File: src/rtl/galaxian_pkg.sv
// Shared galaxian types, playfield geometry and the small arithmetic helpers
// used by the alien motion logic.
package galaxian_pkg;

  typedef enum logic [2:0] {
    FORM    = 3'd0,
    DIVE    = 3'd1,
    RETURN  = 3'd2,
    EXPLODE = 3'd3,
    DEAD    = 3'd4
  } alien_state_t;

  localparam int X_MIN     = 0;
  localparam int X_MAX     = 639;
  localparam int Y_MAX     = 479;
  localparam int MISSILE_W = 3;
  localparam int MISSILE_H = 6;

  // Move cur toward tgt by at most step, never overshooting.
  function automatic logic [10:0] step_toward(input logic [10:0] cur,
                                              input logic [10:0] tgt,
                                              input logic [10:0] step);
    logic [10:0] d;
    if (tgt > cur) begin
      d = tgt - cur;
      return cur + ((d < step) ? d : step);
    end else begin
      d = cur - tgt;
      return cur - ((d < step) ? d : step);
    end
  endfunction

  function automatic logic [10:0] clamp(input logic [10:0] v,
                                        input logic [10:0] lo,
                                        input logic [10:0] hi);
    if (v < lo) return lo;
    if (v > hi) return hi;
    return v;
  endfunction

endpackage

File: src/rtl/diving_alien_rect_overlap.sv
// Combinational strict axis-aligned rectangle overlap test; edges that only
// touch do not count. Sums are one bit wider so nothing wraps.
module rect_overlap #(
  parameter int W = 10
) (
  input  logic [W-1:0] ax,
  input  logic [W-1:0] ay,
  input  logic [W-1:0] aw,
  input  logic [W-1:0] ah,
  input  logic [W-1:0] bx,
  input  logic [W-1:0] by,
  input  logic [W-1:0] bw,
  input  logic [W-1:0] bh,
  output logic         hit
);

  logic x_ok, y_ok;

  assign x_ok = ({1'b0, bx} + {1'b0, bw} > {1'b0, ax}) &&
                ({1'b0, bx} < {1'b0, ax} + {1'b0, aw});
  assign y_ok = ({1'b0, by} + {1'b0, bh} > {1'b0, ay}) &&
                ({1'b0, by} < {1'b0, ay} + {1'b0, ah});
  assign hit  = x_ok && y_ok;

endmodule

File: src/rtl/diving_alien.sv
// One formation alien: sweeping home slot, dive/return flight, missile hit,
// timed explosion and death.
//
// state   | meaning
// FORM    | parked in the sweeping formation slot
// DIVE    | descending toward PlayerX
// RETURN  | wrapped to top, flying back to the home slot
// EXPLODE | hit; position frozen while the explosion timer runs down
// DEAD    | invisible and inert until Reset
module diving_alien
  import galaxian_pkg::*;
#(
  parameter int ALIEN_SIZE     = 25,
  parameter int X_MIN          = galaxian_pkg::X_MIN,
  parameter int X_MAX          = galaxian_pkg::X_MAX,
  parameter int Y_MAX          = galaxian_pkg::Y_MAX,
  parameter int SWEEP_STEP     = 1,
  parameter int DIVE_DY        = 2,
  parameter int DIVE_DX        = 1,
  parameter int EXPLODE_FRAMES = 8,
  parameter int MISSILE_W      = galaxian_pkg::MISSILE_W,
  parameter int MISSILE_H      = galaxian_pkg::MISSILE_H
) (
  input  logic       frame_clk,
  input  logic       Reset,
  input  logic [9:0] alienStX,
  input  logic [9:0] alienStY,
  input  logic [9:0] PlayerX,
  input  logic [9:0] PlayerMissileX,
  input  logic [9:0] PlayerMissileY,
  input  logic       missile_active,
  input  logic       dive_go,
  output logic [9:0] AlienX,
  output logic [9:0] AlienY,
  output logic [9:0] AlienS,
  output logic [2:0] alien_state,
  output logic       visible,
  output logic       hit_pulse
);

  localparam logic [10:0] SZ      = 11'(ALIEN_SIZE);
  localparam logic [10:0] STEP    = 11'(SWEEP_STEP);
  localparam logic [10:0] DY      = 11'(DIVE_DY);
  localparam logic [10:0] DX      = 11'(DIVE_DX);
  localparam logic [10:0] XLO     = 11'(X_MIN);
  localparam logic [10:0] XHI     = 11'(X_MAX);
  localparam logic [10:0] XHI_POS = 11'(X_MAX - ALIEN_SIZE);
  localparam logic [10:0] YHI     = 11'(Y_MAX);
  localparam logic [7:0]  EXP_LD  = 8'(EXPLODE_FRAMES - 1);

  alien_state_t state, state_nxt;
  logic [9:0]  home_x, home_y, pos_x, pos_y, disp_x, disp_y;
  logic        dir_right, dir_nxt;
  logic [10:0] home_x_nxt, y_step, dive_x, ret_x;
  logic [7:0]  explode_cnt;
  logic        overlap, hit_now, wrap, arrive;

  rect_overlap #(.W(10)) u_overlap (
    .ax (disp_x),
    .ay (disp_y),
    .aw (10'(ALIEN_SIZE)),
    .ah (10'(ALIEN_SIZE)),
    .bx (PlayerMissileX),
    .by (PlayerMissileY),
    .bw (10'(MISSILE_W)),
    .bh (10'(MISSILE_H)),
    .hit(overlap)
  );

  assign disp_x  = (state == FORM) ? home_x : pos_x;
  assign disp_y  = (state == FORM) ? home_y : pos_y;
  assign hit_now = overlap && missile_active &&
                   (state == FORM || state == DIVE || state == RETURN);

  assign y_step = {1'b0, pos_y} + DY;
  assign wrap   = (y_step + SZ) > YHI;
  assign arrive = y_step >= {1'b0, home_y};
  assign dive_x = clamp(step_toward({1'b0, pos_x}, {1'b0, PlayerX}, DX), XLO, XHI_POS);
  assign ret_x  = clamp(step_toward({1'b0, pos_x}, {1'b0, home_x}, DX), XLO, XHI_POS);

  // Formation sweep with edge bounce; reversing frames step the other way.
  always_comb begin
    dir_nxt    = dir_right;
    home_x_nxt = {1'b0, home_x} + STEP;
    if (dir_right) begin
      if ({1'b0, home_x} + SZ + STEP > XHI) begin
        dir_nxt    = 1'b0;
        home_x_nxt = {1'b0, home_x} - STEP;
      end
    end else begin
      if ({1'b0, home_x} < XLO + STEP) dir_nxt = 1'b1;
      else home_x_nxt = {1'b0, home_x} - STEP;
    end
  end

  always_ff @(posedge frame_clk) begin
    if (Reset) state <= FORM;
    else       state <= state_nxt;
  end

  always_comb begin
    state_nxt = state;
    if (hit_now) begin
      state_nxt = EXPLODE;
    end else begin
      case (state)
        FORM:    if (dive_go) state_nxt = DIVE;
        DIVE:    if (wrap) state_nxt = RETURN;
        RETURN:  if (arrive) state_nxt = FORM;
        EXPLODE: if (explode_cnt == 8'd0) state_nxt = DEAD;
        default: state_nxt = state;
      endcase
    end
  end

  always_ff @(posedge frame_clk) begin
    if (Reset) begin
      home_x      <= alienStX;
      home_y      <= alienStY;
      pos_x       <= alienStX;
      pos_y       <= alienStY;
      dir_right   <= 1'b1;
      explode_cnt <= 8'd0;
      hit_pulse   <= 1'b0;
    end else begin
      hit_pulse <= hit_now;
      if (state != DEAD) begin
        home_x    <= home_x_nxt[9:0];
        dir_right <= dir_nxt;
      end
      if (hit_now) begin
        pos_x       <= disp_x;
        pos_y       <= disp_y;
        explode_cnt <= EXP_LD;
      end else begin
        case (state)
          FORM: begin
            if (dive_go) begin
              pos_x <= home_x;
              pos_y <= home_y;
            end
          end
          DIVE: begin
            pos_x <= dive_x[9:0];
            pos_y <= wrap ? 10'd0 : y_step[9:0];
          end
          RETURN: begin
            pos_x <= arrive ? home_x : ret_x[9:0];
            pos_y <= arrive ? home_y : y_step[9:0];
          end
          EXPLODE: if (explode_cnt != 8'd0) explode_cnt <= explode_cnt - 8'd1;
          default: ;
        endcase
      end
    end
  end

  always_comb begin
    AlienX      = disp_x;
    AlienY      = disp_y;
    AlienS      = 10'(ALIEN_SIZE);
    alien_state = state;
    visible     = (state != DEAD);
  end

endmodule

File: config.mk
export PLATFORM = ihp-sg13g2
export DESIGN_NAME = diving_alien
export DESIGN_NICKNAME = d
export VERILOG_FILES = /design/src/rtl/galaxian_pkg.sv /design/src/rtl/diving_alien_rect_overlap.sv /design/src/rtl/diving_alien.sv
export SDC_FILE = /design/constraint.sdc
export NUM_CORES = 1
export LEC_CHECK = 0
export BUFFER_PORTS_ARGS = -buffer_cell sg13g2_buf_2
export CORE_UTILIZATION = 47
export DETAILED_ROUTE_END_ITERATION = 8
export MAX_ROUTING_LAYER = Metal4
export PLACE_DENSITY = 0.65
export SLEW_MARGIN = 20
export SYNTH_ARGS = -nofsm -noshare
export SYNTH_HDL_FRONTEND = slang
export SYNTH_SLANG_ARGS = --single-unit
File: constraint.sdc
create_clock -name frame_clk -period 6.1 [get_ports frame_clk]
set_input_delay 0.915 -clock frame_clk [delete_from_list [all_inputs] [get_ports frame_clk]]
set_output_delay 0.915 -clock frame_clk [all_outputs]
set_load 0.1 [all_outputs]
# [After elaboration in Yosys (flattened, before gate mapping)]
# Index checks and enable logic that the tools add are counted.
[classes] addsub=19 multipliers=0 div=0 n_lt_le_gt_ge=16 eq_ne=13 shift=0 n_mux=42 bitwise_logic=0 reduce_logical=22
[op_table] operator="$mux W10" count=20
[op_table] operator="$mux W11" count=6
[op_table] operator="$pmux W10 S3" count=2
[op_table] operator="$lt A11 B1 Y1 const B" count=4
[op_table] operator="$sub A10 B10 Y11" count=4
[op_table] operator="$add A10 B5 Y11 const B" count=3
[op_table] operator="$gt A11 B10 Y1 const B" count=3
[op_table] operator="$add A10 B11 Y11" count=2
[op_table] operator="$add A10 B2 Y11 const B" count=2
[op_table] operator="$gt A11 B10 Y1" count=2
[op_table] operator="$lt A10 B11 Y1" count=2
[op_table] operator="$sub A10 B11 Y11" count=2
[op_table] operator="$mux W3" count=7
[op_table] operator="$gt A10 B10 Y1" count=2
[op_table] operator="$ne A3 B3 Y1 const B" count=5
[op_table] operator="$pmux W3 S4" count=1
[op_table] operator="$add A10 B3 Y11 const B" count=1
[op_table] operator="$add A11 B1 Y11 const B" count=1
[op_table] operator="$add A11 B5 Y11 const B" count=1
[op_table] operator="$ge A11 B10 Y1" count=1
[op_table] operator="$gt A11 B9 Y1 const B" count=1
[op_table] operator="$add A10 B1 Y10 const B" count=1
[op_table] operator="$lt A10 B1 Y1 const B" count=1
[op_table] operator="$reduce_and A5 Y1" count=2
[op_table] operator="other kinds (18)" count=36
[totals] regBits=53 latch_bits=0 ram_bits=0 rom_bits=0 mem_count=0

# [Longest topological paths before layout]
# Gate-level depths: netlist of the first run.
[logic_depth] word_depth=12 depth_mapped=21 depth_no_buf=15

# [Hierarchy]
# From an unflattened synthesis of the first run, not the netlist that was laid out.
[hier_totals] hier_cells=1299 hier_area_um2=15057.7
[modules_own_cells] mod="diving_alien" instances=1 cells_per_inst=880 area_per_inst_um2=10874.2
[modules_own_cells] mod="rect_overlap" instances=1 cells_per_inst=419 area_per_inst_um2=4183.6

# [Least setup slack after synthesis of the first run]
# Ideal clock, no wire load.
[synth_timing] kind="reg2reg" from="register state[2] (netlist: alien_state[2])" to="register pos_x[1]" setup_ns=0.138 t_arrival_ns=2.810 setup_slack_ns=3.152 path_stages_with_launch=19 path_buffers=6 synth_period_minus_slack_ns=2.948 path_cell_list="dfrbpq_1 > buf_8 > or3_1 > buf_4 > buf_8 > buf_8 > mux2_1 > o21ai_1 > a22oi_1 > a221oi_1 > nand3b_1 > a21oi_1 > nor4_2 > and4_1 > buf_4 > buf_8 > nor3_1 > or3_1 > a221oi_1"
[synth_via] elab_chain_len=10 word_cells_on_any_way=24
[synth_lines] item="start: declaration" line_no="diving_alien.sv:51" source="alien_state_t state, state_nxt;"
[synth_lines] item="start signal: assignment" line_no="diving_alien.sv:98" source="else state <= state_nxt;"
[synth_lines] item="$logic_not A3 Y1 *" line_no="diving_alien.sv:71" source="assign disp_y = (state == FORM) ? home_y : pos_y;"
[synth_lines] item="$mux W10 *" line_no="diving_alien.sv:71"
[synth_lines] item="net AlienY[0]" line_no="diving_alien.sv:34" source="output logic [9:0] AlienY,"
[synth_lines] item="$add A10 B5 Y11" line_no="diving_alien_rect_overlap.sv:22" source="({1'b0, by} < {1'b0, ay} + {1'b0, ah});"
[synth_lines] item="$lt A10 B11 Y1" line_no="diving_alien_rect_overlap.sv:22"
[synth_lines] item="$logic_and A1 B1 Y1 *" line_no="diving_alien_rect_overlap.sv:21" source="assign y_ok = ({1'b0, by} + {1'b0, bh} > {1'b0, ay}) &&"
[synth_lines] item="$logic_and A1 B1 Y1 *" line_no="diving_alien_rect_overlap.sv:23" source="assign hit = x_ok && y_ok;"
[synth_lines] item="$logic_and A1 B1 Y1 * (2 in a row)" line_no="diving_alien.sv:72" source="assign hit_now = overlap && missile_active &&"
[synth_lines] item="$ne A4 B4 Y1 (no line) (tied with other cells)"
[synth_lines] item="$reduce_and A2 Y1 (no line) / $mux W10 (equally long branches)"
[synth_lines] item="end signal: assignment" line_no="diving_alien.sv:120" source="pos_x <= alienStX;"
[synth_lines] item="end signal: assignment" line_no="diving_alien.sv:132" source="pos_x <= disp_x;"
[synth_lines] item="end signal: assignment" line_no="diving_alien.sv:139" source="pos_x <= home_x;"
[synth_lines] item="end: declaration" line_no="diving_alien.sv:52" source="logic [9:0] home_x, home_y, pos_x, pos_y, disp_x, disp_y;"
# The timed path passes the listed nets; every way through them passes the cells marked *.
# A chain may end at the register's enable or synchronous reset.

# [Worst setup path after layout of the first run]
[layout_timing] from="register state[1] (netlist: alien_state[1])" to="register pos_x[4]"
[layout_via] elab_chain_len=10 word_cells_on_any_way=24
[layout_lines] item="$logic_not A3 Y1"
[layout_lines] item="$mux W10 (on tied branches)" line_no="diving_alien.sv:70, diving_alien.sv:71"
[layout_lines] item="$add A10 B5 Y11 (on tied branches)" line_no="diving_alien_rect_overlap.sv:20, diving_alien_rect_overlap.sv:22"
[layout_lines] item="$lt A10 B11 Y1 (on tied branches)" line_no="diving_alien_rect_overlap.sv:20, diving_alien_rect_overlap.sv:22"
[layout_lines] item="$logic_and A1 B1 Y1 (on tied branches)" line_no="diving_alien_rect_overlap.sv:19, diving_alien_rect_overlap.sv:21"
[layout_lines] item="$logic_and A1 B1 Y1" line_no="diving_alien_rect_overlap.sv:23"
[layout_lines] item="$logic_and A1 B1 Y1 (2 in a row)" line_no="diving_alien.sv:72"
[layout_lines] item="$ne A4 B4 Y1 (no line) (tied with other cells)"
[layout_lines] item="$reduce_and A2 Y1 (no line) / $mux W10 (equally long branches)"
# Several ways; a longest one is shown, not always the timed one.

==> results of run 1 <==
[report_power, final]
group          internal [W]  switching (W)
combinational      0.000677        0.00141
clock              0.000110      0.0000964
sequential         0.000578      0.0000821
[worst reg2reg max path: stages (launching register included)]
cell      delay (ps)
dfrbpq_1         260
or3_1            260
buf_1            190
buf_1            250
buf_1            240
mux2_1           260
nand2b_1         100
a221oi_1         130
a221oi_1         120
o21ai_1          140
a221oi_1         110
nor4_2           210
nand4_1          350
buf_1            220
buf_1            150
nand2_1          130
a21o_1           110
a221oi_1          40
a22oi_1          100
[synthesized netlist by cell type (3+ instances only)]
cell type	n
nand4_1	19
nor2_1	134
dfrbpq_1	53
buf_8	7
nor3_2	3
a21o_1	27
nor3_1	58
buf_1	82
mux2_1	39
nand2_2	6
xnor2_1	33
buf_2	24
inv_1	71
and4_1	8
inv_2	5
or2_1	10
nand2b_1	37
buf_4	14
o21ai_1	126
or3_1	9
nor4_1	19
a21oi_2	6
nand3_1	40
and2_1	25
a21oi_1	100
nand3b_1	6
nand2_1	91
nor4_2	6
or4_1	6
nor2b_1	30
a22oi_1	43
a221oi_1	52
xor2_1	7
and3_1	9
[routing by layer]
metal,up-vias,GRT usage,wire [µm]
Metal1,4428,-,-
Metal2,4152,0.250,16400
Metal3,334,0.191,17300
Metal4,0,0.00166,1910
Metal5,-,-,0
[worst paths after layout]
kind / start / endpoint / cells after the start
min reg2reg: explode_cnt[7] / explode_cnt[7] / 2
max: alien_state[1] / pos_x[4] / 18
min: explode_cnt[7] / explode_cnt[7] / 2
max reg2reg: alien_state[1] / pos_x[4] / 18
[kinds of logic after synthesis]
family                    Yosys count  share of synthesized area
AOI/OAI and AO/OA                 354                      0.266
buffers and inverters             205                      0.119
muxes                              39                     0.0508
xor gates and xnor gates           40                     0.0417
and+or+nand+nor                   520                      0.335
other                               2                    0.00104
DFF                                53                      0.186
[flip-flops by register name (all words and copies together), names as in the netlist]
signal / count
alien_state: 3
dir_right: 1
explode_cnt: 8
hit_pulse: 1
home_x: 10
home_y: 10
pos_x: 10
pos_y: 10
[layout make-up]
class | instances | area, µm² | share of cell area
multi-input combinational | 953 | 9660 | 0.660
clock inverter | 3 | 16.3 | 0.00112
timing repair buffer | 155 | 1270 | 0.0865
sequential | 53 | 2600 | 0.177
inverter | 77 | 434 | 0.0296
tie | 63 | 457 | 0.0312
clock buffer | 9 | 212 | 0.0145
[stage by stage]
step                cells  area (µm²)
floorplan            1274       14400
detailed placement   1301       14400
global route         1313       14600
global placement     1301       14400
CTS                  1313       14600
finish               1313       14600
==> impl_metrics.toml, run 1 <==
[critical_path]
crit_required_ps = 6150
crit_chain = "or3_1 -> buf_1 -> buf_1 -> buf_1 -> mux2_1 -> nand2b_1 -> a221oi_1 -> a221oi_1 -> o21ai_1 -> a221oi_1 -> nor4_2 -> nand4_1 -> buf_1 -> buf_1 -> nand2_1 -> a21o_1 -> a221oi_1 -> a22oi_1"
r2r_setup_slack_ps = 2570
crit_top_cell = "buf_1"
cp-end-kind = "flip-flop"
crit_fanout = 8
slowest_delay_ps = 350
crit_arrival_ps = 3580
cp-start-kind = "flip-flop"
criticalPathCategory = "reg -> reg"
critPathBufInv = 5
crit_slowest_cell = "nand4_1"
cp_top_family = "simple AND/OR/NAND/NOR gates"

[cells_and_area]
n_fill_cell = 1916
utilization = 0.501
antennaDiodeCount = 0
area.growth.synth_to_final_pct = 5.11
drive_gt1_frac = 0.0899
final_common_cell = "nor2_1"
finalNetCount = 1366
layout.cells.most_common_list = "134 x nor2_1, 126 x o21ai_1, 100 x a21oi_1"

[power_and_ir_drop]
finalPower_w = 0.00296
irDropWorstVdd_uv = 4930
powerDensity_mw_per_mm2 = 202
p_leak_nw = 936

[timing]
drv_fanout = 0
fin_ws_ps = 2570
final.setup.tns_ps = 0
max_freq_ghz = 0.283
rsz0062_at_grt = "false"
period_share = 0.579
post-route-min-period_ps = 3530
finalHoldViolations = 0
tightest_slew_ps = 567
maxSlewViolCount = 0
setup_viol = 0
skew_ps = 6.81
whs_ps = 293
timing.slew.headroom = 0.774

[yosys]
synth_seq_area_share = 0.186
synth_cell_types = 40
syn-mean-instance-area_um2 = 11.5
ys_seq_elements = 53
yosys.area.top_type_share = 0.186
syn-instance-count = 1213
synth_flop_cell = "dfrbpq_1"
netlist_area_mm2 = 0.0139
ys_warn_count = 1
synth_largest_area_cell = "dfrbpq_1"
netlist_top_cells_area = "dfrbpq_1 19%, o21ai_1 8.2%, nor2_1 7.0%"

[placement]
dp_hpwl_um = 29200
numPortBuffers = 78
place_ws_ps = 2590
routabilityCongestion = 0.662

[clock_tree]
hold_buffers = 0
post-cts-setup-buffers = 0
clk_latency_ps = 180
cts.htree.levels = 3
clockBufferDepth = 2
clock-sinks = 53
clk_pin_slew_worst_paths_ps = 30
cts_tree = "built"
root_buffer = "buf_8"
numCtsBuffers = 9
postCtsResizedCells = 0

[routing]
routedWlPerCell_um = 27.1
firstDrtPassIters = 5
drtIter0Drc = 737
detail-route-antenna-nets = 0
vias = 8914
drc_errors = 0
viasPerCell = 6.79
drt-total-wl_um = 35600

[floorplan]
core_area_mm2 = 0.0292
taps = 0
row_count = 45
ios = 89
die_x_um = 207
chipHeight_um = 207
start_util = 0.477
dieArea_mm2 = 0.0429

[grt]
antenna_found_initial = 0
gr-total-overflow = 0
grt_usage = 0.151
grt_max_degree = 9
grt_pass1_vias = 8635
grt_first_pass_wirelength_um = 55500

[worst_hold_path]
hold_path.class = "reg -> reg"

[flow_run]
cap_violations = 0

[outcome]
status = "complete, no violations"
(Power assumes the default switching activity.)
==> run 2, diff against run 1 <==
--- a/config.mk
+++ b/config.mk
@@ -5,11 +5,12 @@
 export SDC_FILE = /design/constraint.sdc
 export NUM_CORES = 1
 export LEC_CHECK = 0
+export ABC_AREA = 1
 export BUFFER_PORTS_ARGS = -buffer_cell sg13g2_buf_2
 export CORE_UTILIZATION = 47
 export DETAILED_ROUTE_END_ITERATION = 8
 export MAX_ROUTING_LAYER = Metal4
-export PLACE_DENSITY = 0.65
+export PLACE_DENSITY = 0.66
 export SLEW_MARGIN = 20
 export SYNTH_ARGS = -nofsm -noshare
 export SYNTH_HDL_FRONTEND = slang
==> constraint.sdc (replaced) <==
create_clock -name frame_clk -period 3.35 [get_ports frame_clk]
set_input_delay 0.5025 -clock frame_clk [delete_from_list [all_inputs] [get_ports frame_clk]]
set_output_delay 0.5025 -clock frame_clk [all_outputs]
set_load 0.1 [all_outputs]
==> impl_metrics.toml, run 2 <==
[cells_and_area]
finalNetCount = 1281
drive_gt1_frac = 0.127
area.growth.synth_to_final_pct = 10.6
antennaDiodeCount = 0
final_common_cell = "nand2_1"
layout.cells.most_common_list = "212 x nand2_1, 134 x inv_1, 111 x o21ai_1"
fin_area_mm2 = 0.0128

[power_and_ir_drop]
p_seq_frac = 0.214
powerDensity_mw_per_mm2 = 464
swShare = 0.553
intPower_w = 0.00265
combPwrFrac = 0.721
pwr-share-clk = 0.065
finalPower_w = 0.00591
irDropWorstVdd_uv = 9750
p_leak_nw = 743
p_switching_w = 0.00327

[grt]
antenna_found_initial = 0
grt_pass1_vias = 7212
gr-total-overflow = 0
grt_first_pass_wirelength_um = 42600
grt_usage = 0.137
grt_max_degree = 9

[routing]
drtIter0Drc = 333
detail-route-antenna-nets = 0
viasPerCell = 5.70
routedWlPerCell_um = 22.0
drc_errors = 0
drt-total-wl_um = 27100
vias = 7028
firstDrtPassIters = 4

[timing]
timing.slew.headroom = 0.747
finalHoldViolations = 0
max_freq_ghz = 0.326
rsz0062_at_grt = "true"
fin_ws_ps = 286
whs_ps = 291
maxSlewViolCount = 0
tightest_slew_ps = 635
skew_ps = 3.41
period_share = 0.915
final.setup.tns_ps = 0
post-route-min-period_ps = 3060
setup_viol = 0
drv_fanout = 0

[critical_path]
r2r_setup_slack_ps = 290
ff2ff_path_depth = 32
crit_fanout = 7
crit_arrival_ps = 3120
crit_slowest_cell = "dfrbpq_1"
criticalPathCategory = "reg -> reg"
crit_required_ps = 3400
cp-start-kind = "flip-flop"
slowest_delay_ps = 250
cp-end-kind = "flip-flop"
r2r-end = "pos_x[3]"
reg2reg_from = "pos_x[2]"

[floorplan]
core_area_mm2 = 0.0242
ios = 89
chipHeight_um = 192
die_x_um = 192
dieArea_mm2 = 0.0367
taps = 0
row_count = 41
start_util = 0.477

[clock_tree]
cts.htree.levels = 3
numCtsBuffers = 9
clockBufferDepth = 2
hold_buffers = 0
clk_pin_slew_worst_paths_ps = 30
cts_tree = "built"
root_buffer = "buf_8"
clk_latency_ps = 180
clock-sinks = 53

[yosys]
synth_cell_types = 32
synth.area.mux_share = 0
synth_compound_area_frac = 0.200
syn-mean-instance-area_um2 = 10.7
yosys-top-cells-count = "213 x nand2_1, 131 x inv_1, 111 x o21ai_1, 110 x nor2_1, 76 x a21oi_1"
ys_warn_count = 1
yosysMostFrequentCell = "nand2_1"
synth_flop_cell = "dfrbpq_1"
ys_seq_elements = 53
yosys.area.top_type_share = 0.225
synth_largest_area_cell = "dfrbpq_1"
synth-simple-area-share = 0.361
synth_seq_area_share = 0.225
synthXorXnorAreaFrac = 0.0844
netlist_area_mm2 = 0.0115
syn-instance-count = 1074
netlist_top_cells_area = "dfrbpq_1 23%, nand2_1 13%, o21ai_1 8.7%"
synth_comb_area_leader = "simple AND/OR/NAND/NOR gates"

[placement]
dp_hpwl_um = 22500
dpl-instance-area_mm2 = 0.0125
place_ws_ps = 96.7
numPortBuffers = 78
routabilityCongestion = 0.627

[flow_run]
cap_violations = 0

[outcome]
status = "complete, no violations"

[worst_hold_path]
hold_path.class = "reg -> reg"
min_from = "explode_cnt[7]"
holdPathStages = 2
holdPathEnd = "explode_cnt[7]"
[run 2: cell count changes after synthesis, moves of 16 or more]
cell / delta
nand2_1: +122
inv_1: +60
and2_1: -18
a21o_1: -25
buf_2: -16
buf_1: -53
xnor2_1: +21
nor2_1: -24
nor2_2: +17
mux2_1: -39
nor3_1: -37
a21oi_1: -24
nand2_2: +16
a221oi_1: -49
[run 2: power groups by stage]
stage	clock network [W]	logic, W	registers, W
after floorplan	0	0.00343	0.00120
after global routing	0.000421	0.00467	0.00128
after global placement	0	0.00417	0.00127
final	0.000386	0.00426	0.00126
after CTS	0.000397	0.00421	0.00126
after detailed placement	0	0.00419	0.00127
[run 2: per-layer routing]
layer	wire length, µm	part of all wire	GRT usage	vias up
Metal1	-	-	-	3747
Metal2	12300	0.45	0.208	3142
Metal3	14000	0.52	0.186	139
Metal4	817	0.030	0.00122	0
Metal5	0	0	-	-
[run 2: final cells by class]
cell class                      count  area [µm²]
Fill cell                        1566       11400
Multi-Input combinational cell    816        7450
Sequential cell                    53        2600
Timing Repair Buffer              136        1130
Inverter                          148         855
Tie cell                           63         457
Clock buffer                       13         241
Clock inverter                      3        16.3
[run 2: through the flow]
stage,cells,utilization
floorplan,1135,-
global placement,1211,0.515
detailed placement,1211,0.515
CTS,1227,0.526
global route,1232,0.528
finish,1232,0.528
[run 2: repair_timing]
action	CTS	global route
setup buffers	0	5
endpoints found under the setup margin	0	21
gates resized for setup	0	3
[run 2: critical path: cells and delay by family (launching register included)]
kind | cells | cell delay, ps
XOR/XNOR | 1 | 150
flip-flops | 1 | 250
buffers and inverters | 2 | 270
AND/OR/NAND/NOR | 26 | 1940
AO/OA/AOI/OAI | 3 | 340
[run 2: logic make-up after synthesis]
logic type | after synthesis
simple gates | 509
compound gates | 240
buf+inv | 203
xor+xnor | 67
flops | 53
other cells | 2
[run 2: how the worst max path moves through the flow]
stage	startpoint	to	slack, ps	depth (start not counted)
finish	pos_x[2]	pos_x[3]	290	32
global placement	alien_state[1]	pos_y[0]	190	24
CTS	alien_state[1]	pos_x[3]	80	28
global route	pos_x[2]	pos_x[3]	-30	32
detailed placement	alien_state[1]	pos_x[3]	100	28
floorplan	alien_state[2]	pos_x[7]	-40	27
==> run 3, diff against run 2 <==
--- a/config.mk
+++ b/config.mk
@@ -11,6 +11,7 @@
 export DETAILED_ROUTE_END_ITERATION = 8
 export MAX_ROUTING_LAYER = Metal4
 export PLACE_DENSITY = 0.66
+export SETUP_SLACK_MARGIN = 0.5
 export SLEW_MARGIN = 20
 export SYNTH_ARGS = -nofsm -noshare
 export SYNTH_HDL_FRONTEND = slang
==> constraint.sdc (replaced) <==
create_clock -name frame_clk -period 3.7 [get_ports frame_clk]
set_input_delay 0.555 -clock frame_clk [delete_from_list [all_inputs] [get_ports frame_clk]]
set_output_delay 0.555 -clock frame_clk [all_outputs]
set_load 0.1 [all_outputs]
==> impl_metrics.toml, run 3 (synthesized netlist as in run 2, its figures left out) <==
[outcome]
status = "complete, no violations"

[floorplan]
row_count = 41
chipHeight_um = 192
taps = 0
dieArea_mm2 = 0.0367
ios = 89
core_area_mm2 = 0.0242
die_x_um = 192
start_util = 0.477

[placement]
place_ws_ps = 453
dp_hpwl_um = 22100
routabilityCongestion = 0.648
dpl-instance-area_mm2 = 0.0124
numPortBuffers = 78

[cells_and_area]
antennaDiodeCount = 0
multi_input_comb_area_mm2 = 0.00746
area.growth.synth_to_final_pct = 11.9
regArea_mm2 = 0.00261
layout.cells.most_common_list = "212 x nand2_1, 133 x inv_1, 111 x o21ai_1"
drive_gt1_frac = 0.136
finalNetCount = 1297
final_common_cell = "nand2_1"
n_fill_cell = 1589
fin_area_mm2 = 0.0129

[critical_path]
crit_arrival_ps = 3030
crit_slowest_cell = "a21o_2"
cp-end-kind = "flip-flop"
slowest_delay_ps = 150
crit_required_ps = 3750
crit_top_cell = "nand2_1"
cp-start-kind = "input pin"
crit_fanout = 8
criticalPathCategory = "in -> reg"

[routing]
wl_metal4_um = 1110
firstDrtPassIters = 5
top_layer = "Metal4"
drtIter0Drc = 426
drc_errors = 0
viasPerCell = 5.63
vias = 7032
metal3_length_um = 13300
wirelength_metal2_um = 12300
routedWlPerCell_um = 21.4
detail-route-antenna-nets = 0
drt-total-wl_um = 26700

[timing]
post-route-min-period_ps = 2980
maxSlewViolCount = 0
drv_fanout = 0
max_freq_ghz = 0.336
tightest_slew_ps = 596
skew_ps = 7.45
fin_ws_ps = 720
setup_viol = 0
timing.slew.headroom = 0.762
finalHoldViolations = 0
rsz0062_at_grt = "false"
period_share = 0.805
final.setup.tns_ps = 0

[grt]
gr-total-overflow = 0
grt_max_degree = 9
antenna_found_initial = 0
grt_pass1_vias = 7038
grt_usage = 0.133
grt_first_pass_wirelength_um = 41800

[worst_hold_path]
hold_path.class = "reg -> reg"

[clock_tree]
cts_tree = "built"
numCtsBuffers = 9
root_buffer = "buf_8"
clk_pin_slew_worst_paths_ps = 30
clockBufferDepth = 2
clock-sinks = 53
hold_buffers = 0
cts.htree.levels = 3
clk_latency_ps = 180

[power_and_ir_drop]
p_leak_nw = 731
powerDensity_mw_per_mm2 = 416
irDropWorstVdd_uv = 21700

[flow_run]
cap_violations = 0
run 3: cell types whose count changed in the layout (fill, tap and decap cells not counted):
cell and delta:
a21o_1 -1, a21o_2 +1, a21oi_1 -1, a21oi_2 +1, buf_1 +8, buf_2 +7, buf_4 +1, dfrbpq_1 -2
dfrbpq_2 +2, inv_1 -1, inv_2 +1
run 3: routing by layer:
layer,track usage,vias up
Metal5,-,-
Metal4,0.000608,0
Metal3,0.177,190
Metal2,0.209,3059
Metal1,-,3783
run 3: critical path: cells and delay by family:
family          cells  cell delay (ps)
xor+xnor            1              100
simple gates       20             1530
compound gates      6              580
buf+inv             4              280
run 3: through the flow:
| stage | hold slack [ps] | cells | total power [W] | util |
|---|---|---|---|---|
| global placement | 274 | 1200 | 0.00484 | 0.512 |
| detailed placement | 277 | 1200 | 0.00486 | 0.512 |
| CTS | 286 | 1218 | 0.00523 | 0.523 |
| global route | 306 | 1248 | 0.00581 | 0.534 |
| finish | 283 | 1248 | 0.00537 | 0.534 |
| floorplan | 262 | 1135 | 0.00420 | - |
run 3: final timing paths:
path / to / slack (ps) / depth (start not counted) / startpoint
setup / recovery: pos_x[2] / 720 / 31 / PlayerX[3]
hold / removal: explode_cnt[7] / 280 / 2 / explode_cnt[7]
setup reg to reg: pos_x[2] / 790 / 27 / pos_x[6]
hold reg to reg: explode_cnt[7] / 280 / 2 / explode_cnt[7]
run 3: power breakdown:
group          switching, W  internal [W]
clock network      0.000148      0.000194
logic               0.00263       0.00125
registers          0.000137       0.00100
run 3: what timing repair did:
action                     4_1_cts  5_1_grt
pin swaps                        1        9
setup buffers                    2       30
setup endpoints to repair       16       20
gates resized for setup          1       14
run 3: cell type report:
class,instances,share of cell area
Clock buffer,13,0.0187
Clock inverter,3,0.00127
Inverter,148,0.0664
Multi-Input combinational cell,816,0.578
Sequential cell,53,0.202
Tie cell,63,0.0354
Timing Repair Buffer,152,0.0981
